## config.mk

```make
export PLATFORM = asap7
export DESIGN_NAME = mem_writeback_flat
export DESIGN_NICKNAME = d
export VERILOG_FILES = /design/src/rtl/mem_writeback_if.sv /design/src/rtl/mem_writeback.sv /design/src/flat_wrapper.sv
export SDC_FILE = /design/constraint.sdc
export NUM_CORES = 1
export LEC_CHECK = 0
export BUFFER_PORTS_ARGS = -buffer_cell BUFx2_ASAP7_75t_R
export CAP_MARGIN = 20
export CORE_AREA = 1.2 1.2 22.4 12.1
export CORNER = BC
export DETAILED_ROUTE_END_ITERATION = 7
export DIE_AREA = 0 0 23.6 13.3
export PLACE_DENSITY = 0.66
export SYNTH_ARGS = -nofsm -noshare
export SYNTH_HDL_FRONTEND = slang
export SYNTH_SLANG_ARGS = --single-unit
```

## constraint.sdc

```tcl
# times in ps, capacitances in fF
create_clock -name clk -period 395 [get_ports clk]
set_input_delay 79 -clock clk [delete_from_list [all_inputs] [get_ports clk]]
set_output_delay 79 -clock clk [all_outputs]
set_load 1 [all_outputs]
```

## src/rtl/mem_writeback_if.sv

```systemverilog
// Memory-side bus of the writeback stage: request/acknowledge handshake with address and data.
interface mem_writeback_if;
  localparam int unsigned AW = 16;
  localparam int unsigned DW = 16;

  logic          mem_req;
  logic          mem_we;
  logic [AW-1:0] mem_addr;
  logic [DW-1:0] mem_wdata;
  logic [DW-1:0] mem_rdata;
  logic          mem_ack;

  modport master (output mem_req, mem_we, mem_addr, mem_wdata, input mem_rdata, mem_ack);
  modport slave  (input mem_req, mem_we, mem_addr, mem_wdata, output mem_rdata, mem_ack);
endinterface

```

## src/rtl/mem_writeback.sv

```systemverilog
// Memory-access / writeback / PC-update stage; sequences load-store, register write and fetch request.
// Optional MEM_TIMEOUT_EN: bounded memory wait with sticky mem_error.
module mem_writeback #(
  parameter logic [15:0] RESET_PC       = 16'h0000,
  parameter int unsigned TIMEOUT_CYCLES = 16
) (
  input  logic                 clk,
  input  logic                 rst_n,
  input  logic                 isALUFinished,
  input  logic                 execute_branch,
  input  logic                 jump_flag,
  input  logic [3:0]           opcode,
  input  logic [15:0]          result,
  input  logic [15:0]          rd2,
  input  logic [3:0]           dest_reg,
  input  logic [5:0]           branch_offset,
  input  logic [11:0]          jump_target,
  mem_writeback_if.master      mem,
  output logic                 rf_we,
  output logic [3:0]           rf_waddr,
  output logic [15:0]          rf_wdata,
  output logic [15:0]          pc,
  output logic                 fetchNextInst,
  output logic                 busy,
  output logic                 mem_error
);
  localparam int unsigned XLEN = 16;
  localparam int unsigned OPW  = 4;
  localparam int unsigned RW   = 4;
  localparam int unsigned OFFW = 6;
  localparam int unsigned TGTW = 12;
  localparam int unsigned CNTW = 8;

  typedef enum logic [2:0] {IDLE, MEM, WB, NEXT, WAIT_CLR} state_t;
  typedef enum logic [1:0] {K_ALU, K_BRANCH, K_JUMP} kind_t;

  state_t          state_q, state_n;
  kind_t           kind_q, kind_n, in_kind;
  logic [OPW-1:0]  op_q, op_n;
  logic [XLEN-1:0] res_q, res_n, rd2_q, rd2_n;
  logic [RW-1:0]   dst_q, dst_n;
  logic [OFFW-1:0] off_q, off_n;
  logic [TGTW-1:0] tgt_q, tgt_n;
  logic            mem_req_q, mem_req_n, mem_we_q, mem_we_n;
  logic [XLEN-1:0] mem_addr_q, mem_addr_n, mem_wdata_q, mem_wdata_n;
  logic            rf_we_n, fetch_n, busy_n, err_n;
  logic [RW-1:0]   rf_waddr_n;
  logic [XLEN-1:0] rf_wdata_n, pc_n;
  logic            any_flag, tmo_hit;

  assign any_flag = isALUFinished | execute_branch | jump_flag;
  assign in_kind  = jump_flag ? K_JUMP : (execute_branch ? K_BRANCH : K_ALU);

  assign mem.mem_req   = mem_req_q;
  assign mem.mem_we    = mem_we_q;
  assign mem.mem_addr  = mem_addr_q;
  assign mem.mem_wdata = mem_wdata_q;

  function automatic logic writes_rf(input logic [OPW-1:0] op);
    return (op == OPW'(0)) || (op >= OPW'(2) && op <= OPW'(9));
  endfunction

`ifdef MEM_TIMEOUT_EN
  // Counts MEM cycles without an acknowledge; cleared whenever MEM is left
  logic [CNTW-1:0] tmo_q;
  always_ff @(posedge clk or negedge rst_n) begin
    if (!rst_n)                            tmo_q <= '0;
    else if (state_q == MEM && !mem.mem_ack) tmo_q <= tmo_q + CNTW'(1);
    else                                   tmo_q <= '0;
  end
  assign tmo_hit = (tmo_q == CNTW'(TIMEOUT_CYCLES - 1));
`else
  logic unused_cfg;
  assign unused_cfg = ^CNTW'(TIMEOUT_CYCLES);
  assign tmo_hit    = 1'b0;
`endif

  always_ff @(posedge clk or negedge rst_n) begin
    if (!rst_n) begin
      state_q       <= IDLE;
      kind_q        <= K_ALU;
      op_q          <= '0;
      res_q         <= '0;
      rd2_q         <= '0;
      dst_q         <= '0;
      off_q         <= '0;
      tgt_q         <= '0;
      mem_req_q     <= 1'b0;
      mem_we_q      <= 1'b0;
      mem_addr_q    <= '0;
      mem_wdata_q   <= '0;
      rf_we         <= 1'b0;
      rf_waddr      <= '0;
      rf_wdata      <= '0;
      pc            <= RESET_PC;
      fetchNextInst <= 1'b0;
      busy          <= 1'b0;
      mem_error     <= 1'b0;
    end else begin
      state_q       <= state_n;
      kind_q        <= kind_n;
      op_q          <= op_n;
      res_q         <= res_n;
      rd2_q         <= rd2_n;
      dst_q         <= dst_n;
      off_q         <= off_n;
      tgt_q         <= tgt_n;
      mem_req_q     <= mem_req_n;
      mem_we_q      <= mem_we_n;
      mem_addr_q    <= mem_addr_n;
      mem_wdata_q   <= mem_wdata_n;
      rf_we         <= rf_we_n;
      rf_waddr      <= rf_waddr_n;
      rf_wdata      <= rf_wdata_n;
      pc            <= pc_n;
      fetchNextInst <= fetch_n;
      busy          <= busy_n;
      mem_error     <= err_n;
    end
  end

  // Next state plus next values of every registered output
  always_comb begin
    state_n     = state_q;
    kind_n      = kind_q;
    op_n        = op_q;
    res_n       = res_q;
    rd2_n       = rd2_q;
    dst_n       = dst_q;
    off_n       = off_q;
    tgt_n       = tgt_q;
    mem_req_n   = 1'b0;
    mem_we_n    = 1'b0;
    mem_addr_n  = mem_addr_q;
    mem_wdata_n = mem_wdata_q;
    rf_we_n     = 1'b0;
    rf_waddr_n  = rf_waddr;
    rf_wdata_n  = rf_wdata;
    pc_n        = pc;
    fetch_n     = 1'b0;
    err_n       = mem_error;

    case (state_q)
      IDLE: begin
        if (any_flag) begin
          kind_n = in_kind;
          op_n   = opcode;
          res_n  = result;
          rd2_n  = rd2;
          dst_n  = dest_reg;
          off_n  = branch_offset;
          tgt_n  = jump_target;
          if (in_kind == K_ALU && opcode <= OPW'(1)) begin
            state_n     = MEM;
            mem_req_n   = 1'b1;
            mem_we_n    = (opcode == OPW'(1));
            mem_addr_n  = result;
            mem_wdata_n = rd2;
          end else begin
            // Register write issued straight from the live inputs to hit WB next cycle
            state_n    = WB;
            rf_we_n    = writes_rf(opcode);
            rf_waddr_n = dest_reg;
            rf_wdata_n = result;
          end
        end
      end
      MEM: begin
        if (mem.mem_ack) begin
          state_n    = WB;
          rf_we_n    = writes_rf(op_q);
          rf_waddr_n = dst_q;
          rf_wdata_n = (op_q == OPW'(0)) ? mem.mem_rdata : res_q;
        end else if (tmo_hit) begin
          state_n    = WB;
          err_n      = 1'b1;
          rf_waddr_n = dst_q;
          rf_wdata_n = res_q;
        end else begin
          mem_req_n = 1'b1;
          mem_we_n  = mem_we_q;
        end
      end
      WB: begin
        state_n = NEXT;
        fetch_n = 1'b1;
        case (kind_q)
          K_JUMP:   pc_n = {pc[XLEN-1:TGTW], tgt_q};
          K_BRANCH: pc_n = pc + XLEN'(1) + {{(XLEN-OFFW){off_q[OFFW-1]}}, off_q};
          default:  pc_n = pc + XLEN'(1);
        endcase
      end
      NEXT:     state_n = WAIT_CLR;
      WAIT_CLR: if (!any_flag) state_n = IDLE;
      default:  state_n = IDLE;
    endcase

    busy_n = (state_n != IDLE);
  end
endmodule

```

## src/flat_wrapper.sv

```systemverilog
// flat-port wrapper written by rule: the top's interface ports become plain ports
module mem_writeback_flat 
#(
  parameter logic [15:0] RESET_PC       = 16'h0000,
  parameter int unsigned TIMEOUT_CYCLES = 16
)
  (clk, rst_n, isALUFinished, execute_branch, jump_flag, opcode, result, rd2, dest_reg, branch_offset, jump_target, rf_we, rf_waddr, rf_wdata, pc, fetchNextInst, busy, mem_error, mem_mem_req, mem_mem_we, mem_mem_addr, mem_mem_wdata, mem_mem_rdata, mem_mem_ack);
  mem_writeback_if mem_i ();
  input  logic clk;
  input  logic rst_n;
  input  logic isALUFinished;
  input  logic execute_branch;
  input  logic jump_flag;
  input  logic [3:0] opcode;
  input  logic [15:0] result;
  input  logic [15:0] rd2;
  input  logic [3:0] dest_reg;
  input  logic [5:0] branch_offset;
  input  logic [11:0] jump_target;
  output logic rf_we;
  output logic [3:0] rf_waddr;
  output logic [15:0] rf_wdata;
  output logic [15:0] pc;
  output logic fetchNextInst;
  output logic busy;
  output logic mem_error;
  output wire logic [$bits(mem_i.mem_req)-1:0] mem_mem_req;
  output wire logic [$bits(mem_i.mem_we)-1:0] mem_mem_we;
  output wire logic [$bits(mem_i.mem_addr)-1:0] mem_mem_addr;
  output wire logic [$bits(mem_i.mem_wdata)-1:0] mem_mem_wdata;
  input wire logic [$bits(mem_i.mem_rdata)-1:0] mem_mem_rdata;
  input wire logic [$bits(mem_i.mem_ack)-1:0] mem_mem_ack;
  assign mem_mem_req = mem_i.mem_req;
  assign mem_mem_we = mem_i.mem_we;
  assign mem_mem_addr = mem_i.mem_addr;
  assign mem_mem_wdata = mem_i.mem_wdata;
  assign mem_i.mem_rdata = mem_mem_rdata;
  assign mem_i.mem_ack = mem_mem_ack;
  mem_writeback #(.RESET_PC(RESET_PC), .TIMEOUT_CYCLES(TIMEOUT_CYCLES)) u_core (.clk(clk), .rst_n(rst_n), .isALUFinished(isALUFinished), .execute_branch(execute_branch), .jump_flag(jump_flag), .opcode(opcode), .result(result), .rd2(rd2), .dest_reg(dest_reg), .branch_offset(branch_offset), .jump_target(jump_target), .mem(mem_i), .rf_we(rf_we), .rf_waddr(rf_waddr), .rf_wdata(rf_wdata), .pc(pc), .fetchNextInst(fetchNextInst), .busy(busy), .mem_error(mem_error));
endmodule
```

==> summary.txt, run 1 <==
Timing
  – RSZ-0062 raised after global routing: false
  – Clk_skew: 7.80 ps
  – Final Cycle Share: 91.0%
  – Worst-margin pin slew: 144 ps
  – Max Clock Freq: 2780 MHz
  – Final setup fails: 0
  – Final Hold Viols: 0
  – Setup TNS: 0 ps
  – Final Critical Period: 359 ps
  – Slew Limit Fails: 0
  – Relative slew slack: 55.0%
  – Setup ws final: 35.7 ps

Outcome
  – Run status: finished clean

Power
  – Total power: 3.22 mW
  – IR drop worst, VDD: 8.43 mV
  – Pwr per Cell Area: 25700 mW/mm^2
  – Leakage: 66.0 nW

Final layout
  – Ratio of cells with drive above 1 in the final layout: 36.1%
  – Layout area overhead: 20.4%
  – Fill cells: 1247
  – Final core occ: 56.4%
  – Total Nets Final: 1102
  – Fin area: 125 sq um
  – Inserted Diodes: 0

Critical path
  – CP required: 441 ps
  – CP Capture Type: flop
  – Crit path cell chain: XOR2x2 -> FAx1 -> FAx1 -> INVx1 -> MAJx2 -> AO221x1 -> AO211x2 -> OA21x2 -> XNOR2x1 -> OA211x2 -> OA21x2 -> XNOR2x1
  – Critical path launch point type: flop
  – Crit path max fanout: 10
  – CP peak stage delay: 64 ps
  – Max stage delay cell, worst path: DFFASRHQNx1
  – Crit path kind: flop to flop
  – Arrival @ worst endpoint: 406 ps
  – R2r startpoint: u_core.pc[0]
  – Worst Setup SP: u_core.pc[0]

Yosys
  – Post-synth top area share: 43.7%
  – Register area share after synthesis: 43.7%
  – Most common cell in the netlist: DFFASRHQNx1
  – Synth warnings: 1
  – Synthesized area: 104 sq um
  – Area leader, netlist: DFFASRHQNx1
  – Leading post-synthesis cells by cell area: DFFASRHQNx1, AO21x1, OA211x2
  – Library cells used by synthesis: 37
  – Synth Area per Inst: 0.135 sq um
  – Ys async rst share: 100%
  – Top cells by count, synth: DFFASRHQNx1, AO21x1, INVx1, OA211x2, BUFx2
  – Number of synthesized register bits: 120
  – Synth Flop Type: DFFASRHQNx1
  – Synth Instances: 770

Global routing
  – Vias in the first global route: 7379
  – Grt ovf: 0
  – First-pass GRT wire length: 3.78 mm
  – Largest net degree at the start of global routing: 56
  – Global Route Usage Sum: 9.35%

CTS
  – Clk slew on worst S/H paths: 13 ps
  – Post-CTS Setup Inserts: 0
  – Post_cts resized: 0
  – Cts bufs inserted: 17
  – CTS root buf: BUFx4
  – CTS tree: built
  – Clock Sink Count: 120
  – Worst skew pair latency: 67 ps
  – H-tree depth: 4
  – Buffer depth of the longest clock path: 2
  – CTS Hold Bufs: 0

Place
  – PortBufs: 152
  – Area after DPL: 120 sq um
  – Pre-CTS WS: 40.1 ps
  – Final Wtd Congestion: 0.552
  – Detailed placer's ending HPWL: 1.75 mm

Floorplan
  – Die Ht: 13.3 um
  – Initial Utilization: 46.8%
  – Core Region: 222 sq um
  – FP Rows: 39
  – IO Pins: 154
  – Die Area: 314 sq um
  – Die width: 23.6 um

Route
  – Iteration-0 DRC Markers: 264
  – DR vias: 7962
  – DR DRC count: 0
  – Via-per-instance ratio: 7.17
  – Final ANT Viol Nets: 0
  – Wire length per cell: 2.17 um
  – DRT Wirelength: 2.41 mm
  – Router iterations before antenna repair: 4

Job
  – Number of max-cap violations: 0

Min path
  – Worst hold path class: input port to flop
  – Hold Path Origin: mem_mem_ack
## path summary, 6_finish.rpt
path	endpoint	slack, ps	depth (start not counted)
min	u_core.mem.mem_req	27	2
max	u_core.pc[15]	36	12
max in group asynchronous	u_core.pc[3]	265	2
max reg2reg	u_core.pc[15]	36	12
min reg2reg	u_core.rf_waddr[0]	40	1
min in group asynchronous	u_core.mem.mem_addr[11]	30	1
## per-layer routing
metal / GRT usage [%] / share of wire (%) / up-vias / wire, um
M1: - / - / 2944 / -
M2: 19.9 / 37 / 4393 / 890
M3: 18.6 / 48 / 477 / 1170
M4: 3.83 / 8.7 / 148 / 209
M5: 3.72 / 6.0 / 0 / 145
M6: 0 / 0 / 0 / 0
M7: 0 / 0 / - / 0
## layout make-up
| cell class | count | area (sq um) | share of cell area (%) |
|---|---|---|---|
| clock buffer | 26 | 5.03 | 4.01 |
| clock inverter | 6 | 0.569 | 0.453 |
| inverter | 109 | 4.77 | 3.80 |
| multi-input combinational | 486 | 49.7 | 39.6 |
| sequential | 120 | 45.5 | 36.3 |
| tap | 78 | 2.27 | 1.81 |
| tie | 121 | 5.29 | 4.22 |
| timing repair buffer | 165 | 12.3 | 9.80 |
## power breakdown
group,switching (mW),total (mW),internal [mW],leakage (nW)
sequential,0.186,0.950,0.764,13.5
clock,0.207,0.571,0.364,5.18
combinational,0.805,1.70,0.898,47.3
## critical path, delay by kind of cell, from the launching register on
family	cells	cell delay [ps]
AOI/OAI and AO/OA	5	114
xor gates and xnor gates	3	66
adders and majority gates	3	83
buffers and inverters	1	14
DFF	1	64
## state kept, by name, indices dropped and copies added, names as in the netlist, 2 cells and up
signal                cells
u_core.off_q              6
u_core.mem.mem_wdata     16
u_core.op_q               4
u_core.state_q            3
u_core.tgt_q             12
u_core.rf_waddr           4
u_core.rf_wdata          16
u_core.res_q             16
u_core.pc                16
u_core.mem.mem_addr      16
u_core.kind_q             2
u_core.dst_q              4
## through the flow
step / hold WS (ps) / cells
floorplan: 38.0 / 889
global placement: 39.5 / 1079
detailed placement: 40.0 / 1079
CTS: 26.8 / 1111
global route: 23.6 / 1111
finish: 26.5 / 1111
## placed cells by master (no fill, tap or decap), types with 2 or more instances in the layout
cell type and count:
AND2x2 45, AND3x1 24, AND4x1 6, AND5x1 4, AO211x2 2, AO21x1 117, AO221x1 7, AOI211x1 2
AOI21x1 9, BUFx10 16, BUFx12 5, BUFx2 153, BUFx3 13, BUFx8 2, DFFASRHQNx1 120, FAx1 2
INVx1 109, INVx5 4, MAJx2 3, NAND2x1 35, NOR2x1 44, OA211x2 50, OA21x2 28, OAI21x1 14
OR2x2 14, OR3x1 25, OR3x2 2, OR4x1 7, OR5x1 5, TIEHIx1 120, XNOR2x1 3, XNOR2x2 30
XOR2x2 2
## cells by family after synthesis
group	count (synthesis)	share of synthesized area [%]
and+or+nand+nor	213	18.5
AOI/OAI and AO/OA	233	23.0
other	2	0.0840
DFF	120	43.7
buffers and inverters	162	8.51
xor gates and xnor gates	35	5.43
adders and majority gates	5	0.770
No activity file was read; power rests on OpenSTA's default activity.
==> inputs of run 2 (changes only) <==
CORE_AREA = 1 1 13.2 16.5   (was 1.2 1.2 22.4 12.1)
DIE_AREA = 0 0 14.2 17.5   (was 0 0 23.6 13.3)
PLACE_DENSITY = 0.78   (was 0.66)
==> run 2 against run 1 <==
Power fell by 0.75%. Global-route usage up 2.4 points. Sequential power down 0.5%. Sequential share of layout area fell by 0.58 points. Worst hold slack worse by 10 ps. Largest cell class unchanged. Utilization rose by 12 points. Highest routed layer unchanged. Maximum frequency hardly changed.
==> summary.txt, run 2 (synthesis gave the netlist of run 1 again) <==
CTS
  – Buffer depth of the longest clock path: 2
  – Worst skew pair latency: 62 ps
  – H-tree depth: 4
  – Cts bufs inserted: 17
  – CTS root buf: BUFx4
  – CTS tree: built
  – Clk slew on worst S/H paths: 14 ps
  – Clock Sink Count: 120
  – Post-CTS Setup Inserts: 0
  – CTS Hold Bufs: 0
  – Post_cts resized: 0

Floorplan
  – IO Pins: 154
  – Die Ht: 17.5 um
  – FP Rows: 57
  – Die width: 14.2 um
  – Die Area: 249 sq um
  – Core Region: 187 sq um
  – Initial Utilization: 55.7%

Critical path
  – Crit path max fanout: 10
  – Crit path kind: flop to flop
  – CP required: 440 ps
  – Worst R2R Path Depth: 12
  – R2r setup slk: 36 ps
  – Max stage delay cell, worst path: DFFASRHQNx1
  – R2r startpoint: u_core.pc[0]
  – CP Capture Point: u_core.pc[15]
  – Critical path launch point type: flop
  – CP top delay family: compound AO/OA/AOI/OAI gates
  – CP peak stage delay: 64 ps
  – CP bufs+invs: 1
  – Critical Path Stages: 12
  – Crit path cell chain: XOR2x2 -> FAx1 -> FAx1 -> INVx1 -> MAJx2 -> AO221x1 -> AO211x2 -> OA21x2 -> XNOR2x1 -> OA211x2 -> OA21x2 -> XNOR2x1
  – CP Capture Type: flop
  – Arrival @ worst endpoint: 404 ps
  – Worst r2r dst: u_core.pc[15]
  – Worst Setup SP: u_core.pc[0]

Final layout
  – Layout area overhead: 22.4%
  – Fin area: 127 sq um
  – Most frequent cells in the layout: BUFx2, DFFASRHQNx1, TIEHIx1, AO21x1, INVx1
  – Most common cell after layout, fill and taps aside: BUFx2
  – Ratio of cells with drive above 1 in the final layout: 36.2%
  – Layout Cells excl Fill: 1149
  – Inserted Diodes: 0
  – Total Nets Final: 1104

Route
  – Final ANT Viol Nets: 0
  – DR DRC count: 0
  – DR vias: 7948
  – Iteration-0 DRC Markers: 161
  – Wire length per cell: 2.03 um
  – DRT Wirelength: 2.34 mm
  – Router iterations before antenna repair: 4
  – Via-per-instance ratio: 6.92

Global routing
  – First-pass GRT wire length: 3.66 mm
  – Vias in the first global route: 7500
  – Largest net degree at the start of global routing: 74
  – Global Route Usage Sum: 11.7%
  – Grt ovf: 0

Place
  – Final Wtd Congestion: 0.571
  – Area after DPL: 121 sq um
  – Pre-CTS WS: 41.6 ps
  – Detailed placer's ending HPWL: 1.76 mm
  – PortBufs: 152
  – Post-Place Cells: 1116

Timing
  – Clk_skew: 4.21 ps
  – Max Clock Freq: 2780 MHz
  – Setup ws final: 35.9 ps
  – Slew Limit Fails: 0
  – Setup TNS: 0 ps
  – Relative slew slack: 59.4%
  – Final setup fails: 0
  – Final Critical Period: 359 ps
  – RSZ-0062 raised after global routing: false
  – Final Cycle Share: 90.9%
  – Worst-margin pin slew: 130 ps
  – Final Hold Viols: 0

Power
  – Total power: 3.20 mW
  – IR drop worst, VDD: 5.78 mV
  – Pwr per Cell Area: 25100 mW/mm^2
  – Leakage: 66.1 nW

Min path
  – Worst hold path class: input port to async pin

Outcome
  – Run status: finished clean

Job
  – Number of max-cap violations: 0
## run 2: changes by cell type in the layout (fill, tap and decap cells not counted), moves of 2 or more
| cell | change |
|---|---|
| INVx4 | +3 |
| CKINVDCx6p67 | +3 |
| BUFx12 | -3 |
| BUFx2 | -2 |
## run 2: worst min-delay path by stage
stage,from,endpoint,slack [ps],cells past startpoint
floorplan,u_core.rf_waddr[0],u_core.rf_waddr[0],38,1
detailed placement,u_core.rf_waddr[2],u_core.rf_waddr[2],39,1
global route,rst_n,u_core.mem.mem_wdata[12],15,1
finish,rst_n,u_core.mem.mem_wdata[12],16,1
CTS,branch_offset[4],u_core.off_q[4],28,2
global placement,u_core.rf_waddr[2],u_core.rf_waddr[2],39,1
## run 2: power by group
group | switching (mW) | internal, mW | total [mW]
combinational | 0.816 | 0.903 | 1.72
sequential | 0.182 | 0.763 | 0.945
clock | 0.228 | 0.308 | 0.536
total | 1.23 | 1.97 | 3.20
## run 2: through the flow
step,utilization [%],hold slack [ps]
floorplan,-,38.0
global placement,64.7,39.2
detailed placement,64.7,39.3
CTS,68.0,28.2
global route,68.2,15.2
finish,68.2,16.4
## run 2: layout make-up
| class | instances | area [sq um] |
|---|---|---|
| sequential | 120 | 45.5 |
| fill | 1045 | 59.5 |
| clock buffer | 20 | 4.01 |
| clock inverter | 12 | 2.10 |
| timing repair buffer | 167 | 12.8 |
| inverter | 109 | 4.77 |
| tap | 114 | 3.32 |
| tie | 121 | 5.29 |
| multi-input combinational | 486 | 49.7 |
## run 2: metal layers
| metal | track usage [%] | wire length, um | up-vias |
|---|---|---|---|
| M4 | 5.41 | 294 | 130 |
| M7 | 0 | 0 | - |
| M5 | 4.22 | 129 | 0 |
| M3 | 25.6 | 1220 | 589 |
| M1 | - | - | 2947 |
| M2 | 22.3 | 696 | 4282 |
| M6 | 0 | 0 | 0 |
